File: src/rtl/approx_adder_pkg.sv
// Shared types and helpers for the pipelined approximate ripple-carry adder.
// Holds the mode encoding, the k clamp and the single-bit adder cell.
package approx_adder_pkg;

    typedef enum logic [1:0] {
        MODE_EXACT = 2'd0,
        MODE_CONST = 2'd1,
        MODE_LOA   = 2'd2,
        MODE_TRUNC = 2'd3
    } mode_e;

    // Effective number of approximate LSBs; exact mode never approximates.
    function automatic int clamp_k(input mode_e mode, input int k, input int max_k);
        int r;
        if (mode == MODE_EXACT) begin
            r = 0;
        end else if (k > max_k) begin
            r = max_k;
        end else begin
            r = k;
        end
        return r;
    endfunction

    // Returns {cout, s}. Approximate cells ignore the incoming carry; only the
    // top approximate bit of LOA may launch a carry into the exact part.
    function automatic logic [1:0] approx_cell(
        input logic  a,
        input logic  b,
        input logic  cin,
        input mode_e mode,
        input logic  is_approx,
        input logic  is_msb_approx
    );
        logic [1:0] r;
        r = {(a & b) | (a & cin) | (b & cin), a ^ b ^ cin};
        if (is_approx) begin
            case (mode)
                MODE_CONST: r = 2'b01;
                MODE_LOA:   r = {is_msb_approx & a & b, a | b};
                MODE_TRUNC: r = 2'b00;
                default:    r = {(a & b) | (a & cin) | (b & cin), a ^ b ^ cin};
            endcase
        end
        return r;
    endfunction

endpackage

File: src/rtl/approx_rc_segment.sv
// Combinational carry-chain segment of SEG_W bits starting at bit 'offset'
// of the full word; bits below k use the selected approximate cell.
module approx_rc_segment
    import approx_adder_pkg::*;
#(
    parameter int SEG_W = 8,
    parameter int KW    = 4,
    parameter int OFF_W = 5
) (
    input  logic [SEG_W-1:0] a,
    input  logic [SEG_W-1:0] b,
    input  logic             cin,
    input  mode_e            mode,
    input  logic [KW-1:0]    k,
    input  logic [OFF_W-1:0] offset,
    output logic [SEG_W-1:0] sum,
    output logic             cout
);

    always_comb begin
        logic       c;
        logic [1:0] r;
        int         idx;
        c   = cin;
        r   = '0;
        idx = 0;
        sum = '0;
        for (int i = 0; i < SEG_W; i++) begin
            idx    = int'(offset) + i;
            r      = approx_cell(a[i], b[i], c, mode, idx < int'(k), (idx + 1) == int'(k));
            sum[i] = r[0];
            c      = r[1];
        end
        cout = c;
    end

endmodule

File: src/rtl/approx_rc_adder_pipe.sv
// Pipelined approximate ripple-carry adder: one carry segment per stage,
// valid/ready handshake with per-transaction mode and approximation depth.
module approx_rc_adder_pipe
    import approx_adder_pkg::*;
#(
    parameter int WIDTH      = 16,
    parameter int STAGES     = 2,
    parameter int MAX_APPROX = 9,
    parameter int KW         = (MAX_APPROX > 0) ? $clog2(MAX_APPROX + 1) : 1
) (
    input  logic             clk,
    input  logic             rst_n,
    input  logic             in_valid,
    output logic             in_ready,
    input  logic [WIDTH-1:0] in_a,
    input  logic [WIDTH-1:0] in_b,
    input  logic [1:0]       in_mode,
    input  logic [KW-1:0]    in_k,
    output logic             out_valid,
    input  logic             out_ready,
    output logic [WIDTH:0]   out_sum
);

    localparam int C     = WIDTH / STAGES;
    localparam int OFF_W = $clog2(WIDTH) + 1;
    localparam int LAST  = STAGES - 1;

    logic [STAGES-1:0] vld_p;
    logic [STAGES-1:0] ld;

    // A stage may load when it, or any stage after it, is empty, or the output drains.
    always_comb begin
        ld = '0;
        for (int s = 0; s < STAGES; s++) begin
            ld[s] = out_ready;
            for (int j = s; j < STAGES; j++) begin
                if (!vld_p[j]) begin
                    ld[s] = 1'b1;
                end
            end
        end
    end

    always_ff @(posedge clk or negedge rst_n) begin
        if (!rst_n) begin
            vld_p <= '0;
        end else begin
            for (int s = 0; s < STAGES; s++) begin
                if (ld[s]) begin
                    vld_p[s] <= (s == 0) ? in_valid : vld_p[(s == 0) ? 0 : s - 1];
                end
            end
        end
    end

    for (genvar s = 0; s < STAGES; s++) begin : stg
        localparam int REM = WIDTH - s * C;

        logic [REM-1:0]   a_in;
        logic [REM-1:0]   b_in;
        logic [WIDTH-1:0] sum_in;
        logic             cy_in;
        mode_e            mode_in;
        logic [KW-1:0]    k_in;
        logic [C-1:0]     seg_s;
        logic             seg_c;
        logic [WIDTH-1:0] sum_q;
        logic             cy_q;

        // Stage boundary: stage 0 takes the input port, later stages the previous register.
        if (s == 0) begin : g_src
            assign a_in    = in_a;
            assign b_in    = in_b;
            assign sum_in  = '0;
            assign cy_in   = 1'b0;
            assign mode_in = mode_e'(in_mode);
            assign k_in    = KW'(clamp_k(mode_e'(in_mode), int'(in_k), MAX_APPROX));
        end else begin : g_src
            assign a_in    = stg[s-1].g_ops.a_q;
            assign b_in    = stg[s-1].g_ops.b_q;
            assign sum_in  = stg[s-1].sum_q;
            assign cy_in   = stg[s-1].cy_q;
            assign mode_in = stg[s-1].g_ops.mode_q;
            assign k_in    = stg[s-1].g_ops.k_q;
        end

        approx_rc_segment #(
            .SEG_W (C),
            .KW    (KW),
            .OFF_W (OFF_W)
        ) u_seg (
            .a      (a_in[C-1:0]),
            .b      (b_in[C-1:0]),
            .cin    (cy_in),
            .mode   (mode_in),
            .k      (k_in),
            .offset (OFF_W'(s * C)),
            .sum    (seg_s),
            .cout   (seg_c)
        );

        always_ff @(posedge clk) begin
            if (ld[s]) begin
                sum_q <= sum_in | (WIDTH'(seg_s) << (s * C));
                cy_q  <= seg_c;
            end
        end

        // Only stages with a successor carry the unconsumed operand bits and config.
        if (s < LAST) begin : g_ops
            logic [REM-C-1:0] a_q;
            logic [REM-C-1:0] b_q;
            mode_e            mode_q;
            logic [KW-1:0]    k_q;

            always_ff @(posedge clk) begin
                if (ld[s]) begin
                    a_q    <= a_in[REM-1:C];
                    b_q    <= b_in[REM-1:C];
                    mode_q <= mode_in;
                    k_q    <= k_in;
                end
            end
        end
    end

    assign in_ready  = ld[0];
    assign out_valid = vld_p[LAST];
    assign out_sum   = vld_p[LAST] ? {stg[LAST].cy_q, stg[LAST].sum_q} : '0;

endmodule

File: config.mk
export PLATFORM = asap7
export DESIGN_NAME = approx_rc_adder_pipe
export DESIGN_NICKNAME = d
export VERILOG_FILES = /design/src/rtl/approx_adder_pkg.sv /design/src/rtl/approx_rc_segment.sv /design/src/rtl/approx_rc_adder_pipe.sv
export SDC_FILE = /design/constraint.sdc
export NUM_CORES = 1
export LEC_CHECK = 0
export ABC_AREA = 1
export BUFFER_PORTS_ARGS = -buffer_cell BUFx2_ASAP7_75t_R
export CAP_MARGIN = 20
export CORE_MARGIN = 3
export CORE_UTILIZATION = 59
export CORNER = BC
export DETAILED_ROUTE_END_ITERATION = 7
export GPL_TIMING_DRIVEN = 0
export PLACE_DENSITY_LB_ADDON = 0.25
export REMOVE_ABC_BUFFERS = 1
export SLEW_MARGIN = 30
export SYNTH_ARGS = -nofsm -noshare
export SYNTH_HDL_FRONTEND = slang
export SYNTH_SLANG_ARGS = --single-unit
File: constraint.sdc
# times in ps, capacitances in fF
create_clock -name clk -period 600 [get_ports clk]
set_input_delay 0 -clock clk [delete_from_list [all_inputs] [get_ports clk]]
set_output_delay 0 -clock clk [all_outputs]
set_load 5 [all_outputs]
==> results of run 1 <==
-- cell families after synthesis --
| logic type | after synthesis | synth area share |
|---|---|---|
| AOI/OAI and AO/OA | 133 | 0.282 |
| xor gates and xnor gates | 7 | 0.0227 |
| adders and majority gates | 2 | 0.00825 |
| buffers and inverters | 73 | 0.0760 |
| DFF | 50 | 0.298 |
| other | 1 | 0.000884 |
| and+or+nand+nor | 167 | 0.312 |
-- Yosys cell counts --
cell,count
OAI22x1_ASAP7_75t_R,9
BUFx2_ASAP7_75t_R,11
OR2x2_ASAP7_75t_R,3
FAx1_ASAP7_75t_R,2
NAND3x1_ASAP7_75t_R,3
OA21x2_ASAP7_75t_R,18
INVx3_ASAP7_75t_R,2
AOI21x1_ASAP7_75t_R,15
NOR2x2_ASAP7_75t_R,1
AND3x1_ASAP7_75t_R,21
BUFx4f_ASAP7_75t_R,1
XNOR2x2_ASAP7_75t_R,4
DFFHQNx1_ASAP7_75t_R,48
AND2x2_ASAP7_75t_R,16
OR4x1_ASAP7_75t_R,2
AND4x2_ASAP7_75t_R,2
INVx1_ASAP7_75t_R,57
AND4x1_ASAP7_75t_R,4
INVx2_ASAP7_75t_R,1
NOR2x1_ASAP7_75t_R,86
OAI21x1_ASAP7_75t_R,27
NOR3x1_ASAP7_75t_R,2
AND2x4_ASAP7_75t_R,1
AO32x1_ASAP7_75t_R,4
DFFASRHQNx1_ASAP7_75t_R,2
BUFx6f_ASAP7_75t_R,1
AOI211x1_ASAP7_75t_R,1
AO21x1_ASAP7_75t_R,57
TIEHIx1_ASAP7_75t_R,1
AOI22x1_ASAP7_75t_R,2
XOR2x2_ASAP7_75t_R,3
NAND2x1_ASAP7_75t_R,23
NAND2x2_ASAP7_75t_R,3
-- final cells by class --
type,instances,share of cell area
timing repair buffer,143,0.170
tap,66,0.0313
clock buffer,7,0.00902
inverter,60,0.0441
multi-input combinational,309,0.503
sequential,50,0.240
tie,2,0.00142
clock inverter,1,0.00119
-- per-stage QoR --
step / worst slack, ps / utilization / area [sq um] / instances
after floorplan: 226 / - / 48.4 / 421
final: 214 / 0.756 / 61.4 / 638
after global placement: 185 / 0.673 / 54.7 / 547
after CTS: 218 / 0.754 / 61.3 / 636
after detailed placement: 242 / 0.673 / 54.8 / 547
after global routing: 200 / 0.756 / 61.4 / 638
-- power by group through the flow --
stage          Clock [W]  Combinational, W  Sequential [W]
2_1_floorplan          0          0.000136        0.000180
3_3_place_gp           0          0.000165        0.000182
3_5_place_dp           0          0.000167        0.000183
4_1_cts        0.0000605          0.000182        0.000178
5_1_grt        0.0000641          0.000190        0.000180
6_report       0.0000608          0.000181        0.000179
-- worst max-delay path, delay by kind of cell, from the launching register on --
kind	cells	cell delay [ps]
AND/OR/NAND/NOR	2	128
flip-flops	1	108
buffers and inverters	2	94
-- worst paths after layout --
| kind | start | end | slack [ps] | depth (start not counted) |
|---|---|---|---|---|
| hold / removal | in_b[4] | stg[0].sum_q[4] | 1 | 5 |
| max in group asynchronous | rst_n | vld_p[1] | 573 | 7 |
| setup reg to reg | vld_p[1] | stg[0].sum_q[3] | 227 | 7 |
| min in group asynchronous | rst_n | vld_p[0] | 13 | 7 |
| setup / recovery | vld_p[1] | in_ready | 214 | 4 |
| hold reg to reg | stg[1].sum_q[0] | stg[1].sum_q[0] | 37 | 1 |
-- registers in the layout (all words and copies together), names as in the netlist --
signal            flops
stg.g_ops.k_q         4
vld_p                 2
stg.g_ops.b_q         8
stg.sum_q            24
stg.cy_q              2
stg.g_ops.mode_q      2
stg.g_ops.a_q         8
-- metal layers --
layer | up-vias | GRT usage | part of all wire
M6 | 0 | 0 | 0
M5 | 0 | 0.0231 | 0.059
M4 | 34 | 0.0178 | 0.096
M3 | 216 | 0.112 | 0.46
M2 | 2127 | 0.127 | 0.38
M7 | - | 0 | 0
M1 | 1689 | - | -
==> impl.org, run 1 <==
** Synth
- Post-synthesis average cell area :: 0.114 sq um
- Cell count after synthesis :: 433
- Of all cell types, the one taking the most synthesized area is DFFHQNx1_ASAP7_75t_R.
- Synthesis Warnings :: 1
- Of the post-synthesis cell area, the dominant cell type holds 0.283.
- Post-synthesis sequential element count :: 50
- By area the synthesized netlist is led by DFFHQNx1_ASAP7_75t_R 28%, NOR2x1_ASAP7_75t_R 15%, AO21x1_ASAP7_75t_R 10%.
- For this run, the register share of the synthesized area comes to 0.298.
- Count of cell types in the netlist :: 33
- Post-synthesis cell area :: 49.5 sq um

** GRT
- After global routing the overflow that remains totals 0.
- The number of global-route vias before repair is 3754.
- The first global-routing pass estimated 1.76 mm of wire.
- Entering global routing, the biggest net connects 42 pins.
- Total GRT Usage :: 0.0575

** Final layout
- Area added between synthesis and finish :: 24.2%
- The library cell used most frequently in the layout, excluding fill and tap cells, is BUFx2_ASAP7_75t_R.
- The filler cells instantiated in the layout total 413.
- Fraction of final layout cells sized beyond drive strength 1 :: 0.360
- Total area of multi-input combinational cells :: 30.9 sq um
- Total area of sequential cells :: 14.8 sq um
- Most frequent cells in the layout :: 149 x BUFx2_ASAP7_75t_R, 86 x NOR2x1_ASAP7_75t_R, 57 x AO21x1_ASAP7_75t_R
- 0 antenna diodes ended up in the layout.
- After the last flow step, the layout net total stands at 615.

** Placement
- Post-detailed-placement half-perimeter wirelength :: 818 microns
- At the end of routability-driven placement, the weighted congestion stood at 0.543.
- Number of input and output port buffers inserted :: 60

** Worst setup path
- Data required time of the worst path :: 600 ps
- Critical path startpoint category :: register
- Kind of end point of the critical path :: primary output
- Highest cell delay on the worst timing path :: 108 ps
- Critical path class :: reg2out
- STA puts the critical path data arrival time at 386 ps.
- Crit path max-delay cell type :: DFFASRHQNx1_ASAP7_75t_R
- Critical path, cell by cell :: NOR2x1 -> AND2x4 -> INVx2 -> BUFx2
- Worst Path Max Fanout :: 41

** Power and ir drop
- Summing internal, switching and leakage power gives 0.000421 W.
- Logic pwr share :: 0.431
- Power spread over the standard cell area amounts to 6850 nW/um^2.
- The analysis attributes to net switching a power of 0.000161 W.
- Pleak :: 34.9 nW
- The share of total power dissipated in sequential elements is 0.424.
- Clock Power Share :: 0.144
- Switching power as a share of total power :: 0.383
- Peak VDD IR :: 2270 uV
- The internal portion of the total power is 0.000260 W.

** Clocking
- CTS clk-pin slew, worst paths :: 33 ps
- Root buf cell :: BUFx2_ASAP7_75t_R
- Gates resized during post-CTS repair numbered 0.
- Number of sinks on the clock net :: 50
- At the later pin of the worst-skew pair, clock insertion delay measures 43 ps.
- Number of setup buffers added after CTS :: 0
- The clock passes through at most 2 buffers.
- After clock tree synthesis, the flow added hold-fix buffers numbering 81.
- Buffers inserted during clock tree synthesis total 5.
- Clock tree from TritonCTS :: done
- The clock tree synthesis step divided the H-tree into 2 levels.

** Floorplan
- The floorplan step defined a core boundary enclosing 81.3 sq um.
- Row generation in the floorplan step produced 33 rows.
- Measured along the y axis, the die boundary spans 15.2 microns.
- Starting utilization of the core area :: 0.608
- Measured along the x axis, the die boundary spans 15.2 microns.
- Number of primary I/O pins :: 61
- Die Footprint :: 230 sq um

** Timing
- Setup repair after global routing left no endpoint under its margin.
- Of the available clock period, the critical path in the final layout requires 0.644.
- Setup TNS :: 0 ps
- Normalized max-slew margin :: 0.475
- For this run, the top clock speed supported by timing is 2590 MHz.
- Setup violations remaining at the end of the flow were counted as 0.
- Final worst hold slack :: 1.17 ps
- The clock arrives with 4.65 ps of skew.
- Final max-slew violation count :: 0
- The number of hold violations in the final report is 0.
- Subtracting the final worst setup slack from the clock period gives 386 ps.
- At the pin with the least slew margin, the transition time is 168 ps.

** Status
- The flow ran to the end, and the final reports show no timing, DRC or antenna violations.

** Routing
- The pre-antenna-repair detailed-routing pass consisted of 4 iterations.
- Detail-routed net length per standard cell :: 1.74 microns
- M4 layer wire length in the routed design :: 107 microns
- After detailed routing, the number of vias per cell comes to 6.37.
- The final route contains 4066 vias.
- Antenna viol nets, final :: 0
- In the detailed route, the total length drawn on M3 is 511 microns.
- The detailed router put a total of 426 microns of wire on M2.
- DRT iter0 DRCs :: 52
- The final layout contains routed wiring with a total length of 1.11 mm.
- DR DRC count :: 0

** Worst hold path
- Path type of the worst min-delay path :: in2reg

** Job
- Max-cap check violation count :: 0
Power figures use the tool's default switching activity.
==> run 2, diff against run 1 <==
- CORE_UTILIZATION: 59 -> 58
- clock period: 600 -> 360 ps (I/O delays scaled with it)
==> run 2 against run 1 <==
Via count barely moved. Clock-buffer cell count did not move. Hold slack got worse by 1.2 ps. Sequential share of layout area fell by 0.063 points. Largest power group unchanged. Clock skew rose by 1.3 ps. Clock power rose by 60%. Setup slack got worse by 190 ps. Cell count rose by 0.16%. Die area rose by 1.0%. Sequential power rose by 64%. Sequential cell count did not move. Critical path depth rose by 13.
==> impl.org, run 2 (synthesis results as in run 1) <==
** Worst setup path
- The register-to-register path setup slack is 27 ps (was 227 ps).
- The data arrival time of the critical path is 367 ps (was 386 ps).
- The sort of element at the end of the critical path is a register (was primary output).
- Worst Path Max Fanout :: 8 (was 41)
- The highest-delay cell along the critical path is DFFHQNx1_ASAP7_75t_R (was DFFASRHQNx1_ASAP7_75t_R).
- Worst setup path startpoint :: stg[0].g_ops.k_q[1] (was vld_p[1])
- Endpoint of the most critical register-to-register path :: stg[1].sum_q[15] (was stg[0].sum_q[3])
- Reg2Reg Launch Point :: stg[0].g_ops.k_q[1] (was vld_p[1])
- Worst Reg2Reg Path Length in Cells :: 17 (was 7)
- The peak per-stage delay on the critical path came to 53 ps (was 108 ps).
- Dominant cell type by count on the critical path :: OAI21x1_ASAP7_75t_R
- The classification of the worst setup path is reg2reg (was reg2out).
- Critical path, cell by cell: INVx2 -> OA21x2 -> NAND2x1 -> AO21x1 -> INVx1 -> OAI21x1 -> OAI21x1 -> AOI21x1 -> NOR3x1 -> OAI21x1 -> OAI21x1 -> NAND2x1 -> OR2x2 -> AO21x1 -> FAx1 -> AO21x1 -> OAI21x1 (was NOR2x1 -> AND2x4 -> INVx2 -> BUFx2).
- The element type at the critical path start is a register (unchanged).
- Data required time of the worst path :: 393 ps (was 600 ps)

** GRT
- Wire length of the first global-routing pass :: 1.76 mm (about the same)
- Total GRT Usage :: 0.0575 (about the same)
- The number of global-route vias before repair came to 3690 (was 3754).
- GR Overflow Total :: 0 (unchanged)
- The pin count of the biggest net entering global routing was 42 (unchanged).

** Floorplan
- Num rows :: 33 (unchanged)
- The vertical die dimension was 15.2 microns (about the same).
- Die Span X :: 15.2 microns (about the same)
- Die Footprint :: 232 sq um (was 230 sq um)
- The core outline area was 81.8 sq um (was 81.3 sq um).
- Starting utilization of the core area :: 0.605 (was 0.608)
- Number of primary I/O pins :: 61 (unchanged)

** Placement
- Number of input and output port buffers inserted :: 60 (unchanged)
- Post-detailed-placement half-perimeter wirelength :: 832 microns (was 818 microns)
- Instance area at placement :: 54.8 sq um (unchanged)
- The worst setup timing slack at the placement stage is 6.17 ps (was 242 ps).
- The placer's final routability congestion estimate was 0.556 (was 0.543).

** Timing
- Normalized max-slew margin :: 0.506 (was 0.475)
- Unrepaired setup endpoints after global routing: false (unchanged).
- Timing-limited maximum frequency :: 3000 MHz
- The slew of the pin with the lowest slew margin was 158 ps (was 168 ps).
- Shortest period the worst path allows :: 333 ps
- Final Hold Violating Endpoints :: 0 (unchanged)
- Period utilization :: 0.926
- PnR worst setup slack :: 26.8 ps (was 214 ps)
- # setup viols final :: 0 (unchanged)
- The worst hold slack after final layout was 0.00883 ps (was 1.17 ps).
- Final max-slew violation count :: 0 (unchanged)
- The final setup skew came to 5.91 ps (was 4.65 ps).

** Routing
- Vias after detailed routing :: 4067 (was 4066)
- DR DRC count :: 0 (unchanged)
- The detailed-route wire length was 1.13 mm (was 1.11 mm).
- Drt via density :: 6.36 (was 6.37)
- The number of design-rule violations left by the first detailed-router iteration came to 58 (was 52).
- Routed wl M3 :: 501 microns (was 511 microns)
- M2 layer wirelength in the final routing :: 439 microns (was 426 microns)
- The average wire length per cell after detail routing is 1.77 microns (was 1.74 microns).
- Count of TritonRoute iterations in the first routing pass :: 4 (unchanged)
- M4 layer wire length in the routed design :: 111 microns (was 107 microns)
- Antenna viol nets, final :: 0 (unchanged)

** Worst hold path
- The destination of the worst hold path was stg[0].sum_q[1] (was stg[0].sum_q[4]).
- Path type of the worst min-delay path :: in2reg (unchanged)
- The source of the worst hold timing path is in_a[0] (was in_b[4]).
- The cell depth of the worst min-delay path was 5 (unchanged).

** Final layout
- Fraction of final layout cells sized beyond drive strength 1 :: 0.363 (was 0.360)
- The fraction of the core area covered by cells at the end of the flow came to 0.753 (was 0.756).
- The flip-flop count of the largest register after layout came to 24 (unchanged).
- Most common library cell in the layout ignoring fill and taps :: BUFx2_ASAP7_75t_R (unchanged)
- The multi-input gate area in the final layout came to 31.0 sq um (was 30.9 sq um).
- The growth of design area from synthesis to finish is 24.5% (was 24.2%).
- Most frequent cells in the layout :: 146 x BUFx2_ASAP7_75t_R, 85 x NOR2x1_ASAP7_75t_R, 57 x AO21x1_ASAP7_75t_R (was 149 x BUFx2_ASAP7_75t_R, 86 x NOR2x1_ASAP7_75t_R, 57 x AO21x1_ASAP7_75t_R)
- Largest registers :: stg.sum_q: 24 flops, stg.g_ops.a_q: 8 flops, stg.g_ops.b_q: 8 flops (unchanged)
- Inserted Diodes :: 0 (unchanged)
- Nets :: 616 (was 615)
- Final instance area :: 61.6 sq um (was 61.4 sq um)
- # fillers :: 451 (was 413)
- Register bank with the most flops :: stg.sum_q (unchanged)
- Total area of sequential cells :: 14.8 sq um (unchanged)

** Clocking
- The TritonCTS clock tree was done (unchanged).
- Clock latency reported for the late side of the worst-skew pair :: 44 ps (was 43 ps)
- The TritonCTS buffer count came to 5 (unchanged).
- Number of sinks on the clock net :: 50 (unchanged)
- The clock tree buffer depth is 2 (unchanged).
- The clock edge transition at the registers on the reported setup and hold paths came to 34 ps (was 33 ps).
- The number of H-tree levels came to 2 (unchanged).
- The root cell of the clock tree was BUFx2_ASAP7_75t_R (unchanged).

** Power and ir drop
- The power density over cell area came to 11300 nW/um^2 (was 6850 nW/um^2).
- Pleak :: 35.1 nW (was 34.9 nW)
- Peak VDD IR :: 3690 uV (was 2270 uV)

** Status
- Outcome: finished clean (unchanged).

** Job
- Max-cap check violation count :: 0 (unchanged)
## run 2: cell count changes in the layout (fill, tap and decap cells not counted)
| cell | previous run | this run |
|---|---|---|
| BUFx2_ASAP7_75t_R | 149 | 146 |
| BUFx3_ASAP7_75t_R | 0 | 5 |
| BUFx4f_ASAP7_75t_R | 1 | 0 |
| NOR2x1_ASAP7_75t_R | 86 | 85 |
| NOR2x2_ASAP7_75t_R | 1 | 2 |
## run 2: layout make-up
type	count	share of cell area
clock buffers	7	0.00828
clock inverters	1	0.00118
inverters	60	0.0440
multi-input cells	309	0.503
flip-flops and latches	50	0.240
well taps	66	0.0312
tie cells	2	0.00142
repair buffers	144	0.172
## run 2: power by group
group	internal (W)	switching, W	total [W]	leakage, nW
logic	0.000140	0.000166	0.000307	27.1
registers	0.000261	0.0000330	0.000294	7.61
clock network	0.0000277	0.0000696	0.0000974	0.353
## run 2: worst max-delay path by stage
| stage | endpoint | slack [ps] | depth (start not counted) |
|---|---|---|---|
| after floorplan | stg[0].sum_q[3] | -14 | 6 |
| after global placement | stg[0].sum_q[3] | -51 | 6 |
| after detailed placement | stg[0].sum_q[3] | 6 | 6 |
| after CTS | in_ready | 11 | 4 |
| after global routing | stg[1].sum_q[15] | 15 | 17 |
| final | stg[1].sum_q[15] | 27 | 17 |
## run 2: layer usage
layer / part of all wire / track usage / vias up
M3: 0.44 / 0.108 / 218
M5: 0.066 / 0.0239 / 0
M6: 0 / 0 / 0
M1: - / - / 1691
M2: 0.39 / 0.129 / 2121
M7: 0 / 0 / -
M4: 0.098 / 0.0198 / 37
## run 2: critical path: cells and delay by family (launching register included)
kind	cells	cell delay (ps)
and+or+nand+nor	4	56
AOI/OAI and AO/OA	10	151
adders and majority gates	1	32
DFF	1	53
buffers and inverters	2	29
## run 2: timing repair
item,in CTS,in global routing
endpoints found under the hold margin,40,5
setup endpoints to repair,1,1
resized for setup,1,0
hold buffers,75,4
setup buffers,0,5
## run 2: through the flow
stage	cells	setup TNS, ps	power [W]
6_report	639	0	0.000698
5_1_grt	639	0	0.000720
3_3_place_gp	547	-883	0.000579
4_1_cts	630	0	0.000694
3_5_place_dp	547	0	0.000582
2_1_floorplan	421	-37.5	0.000527
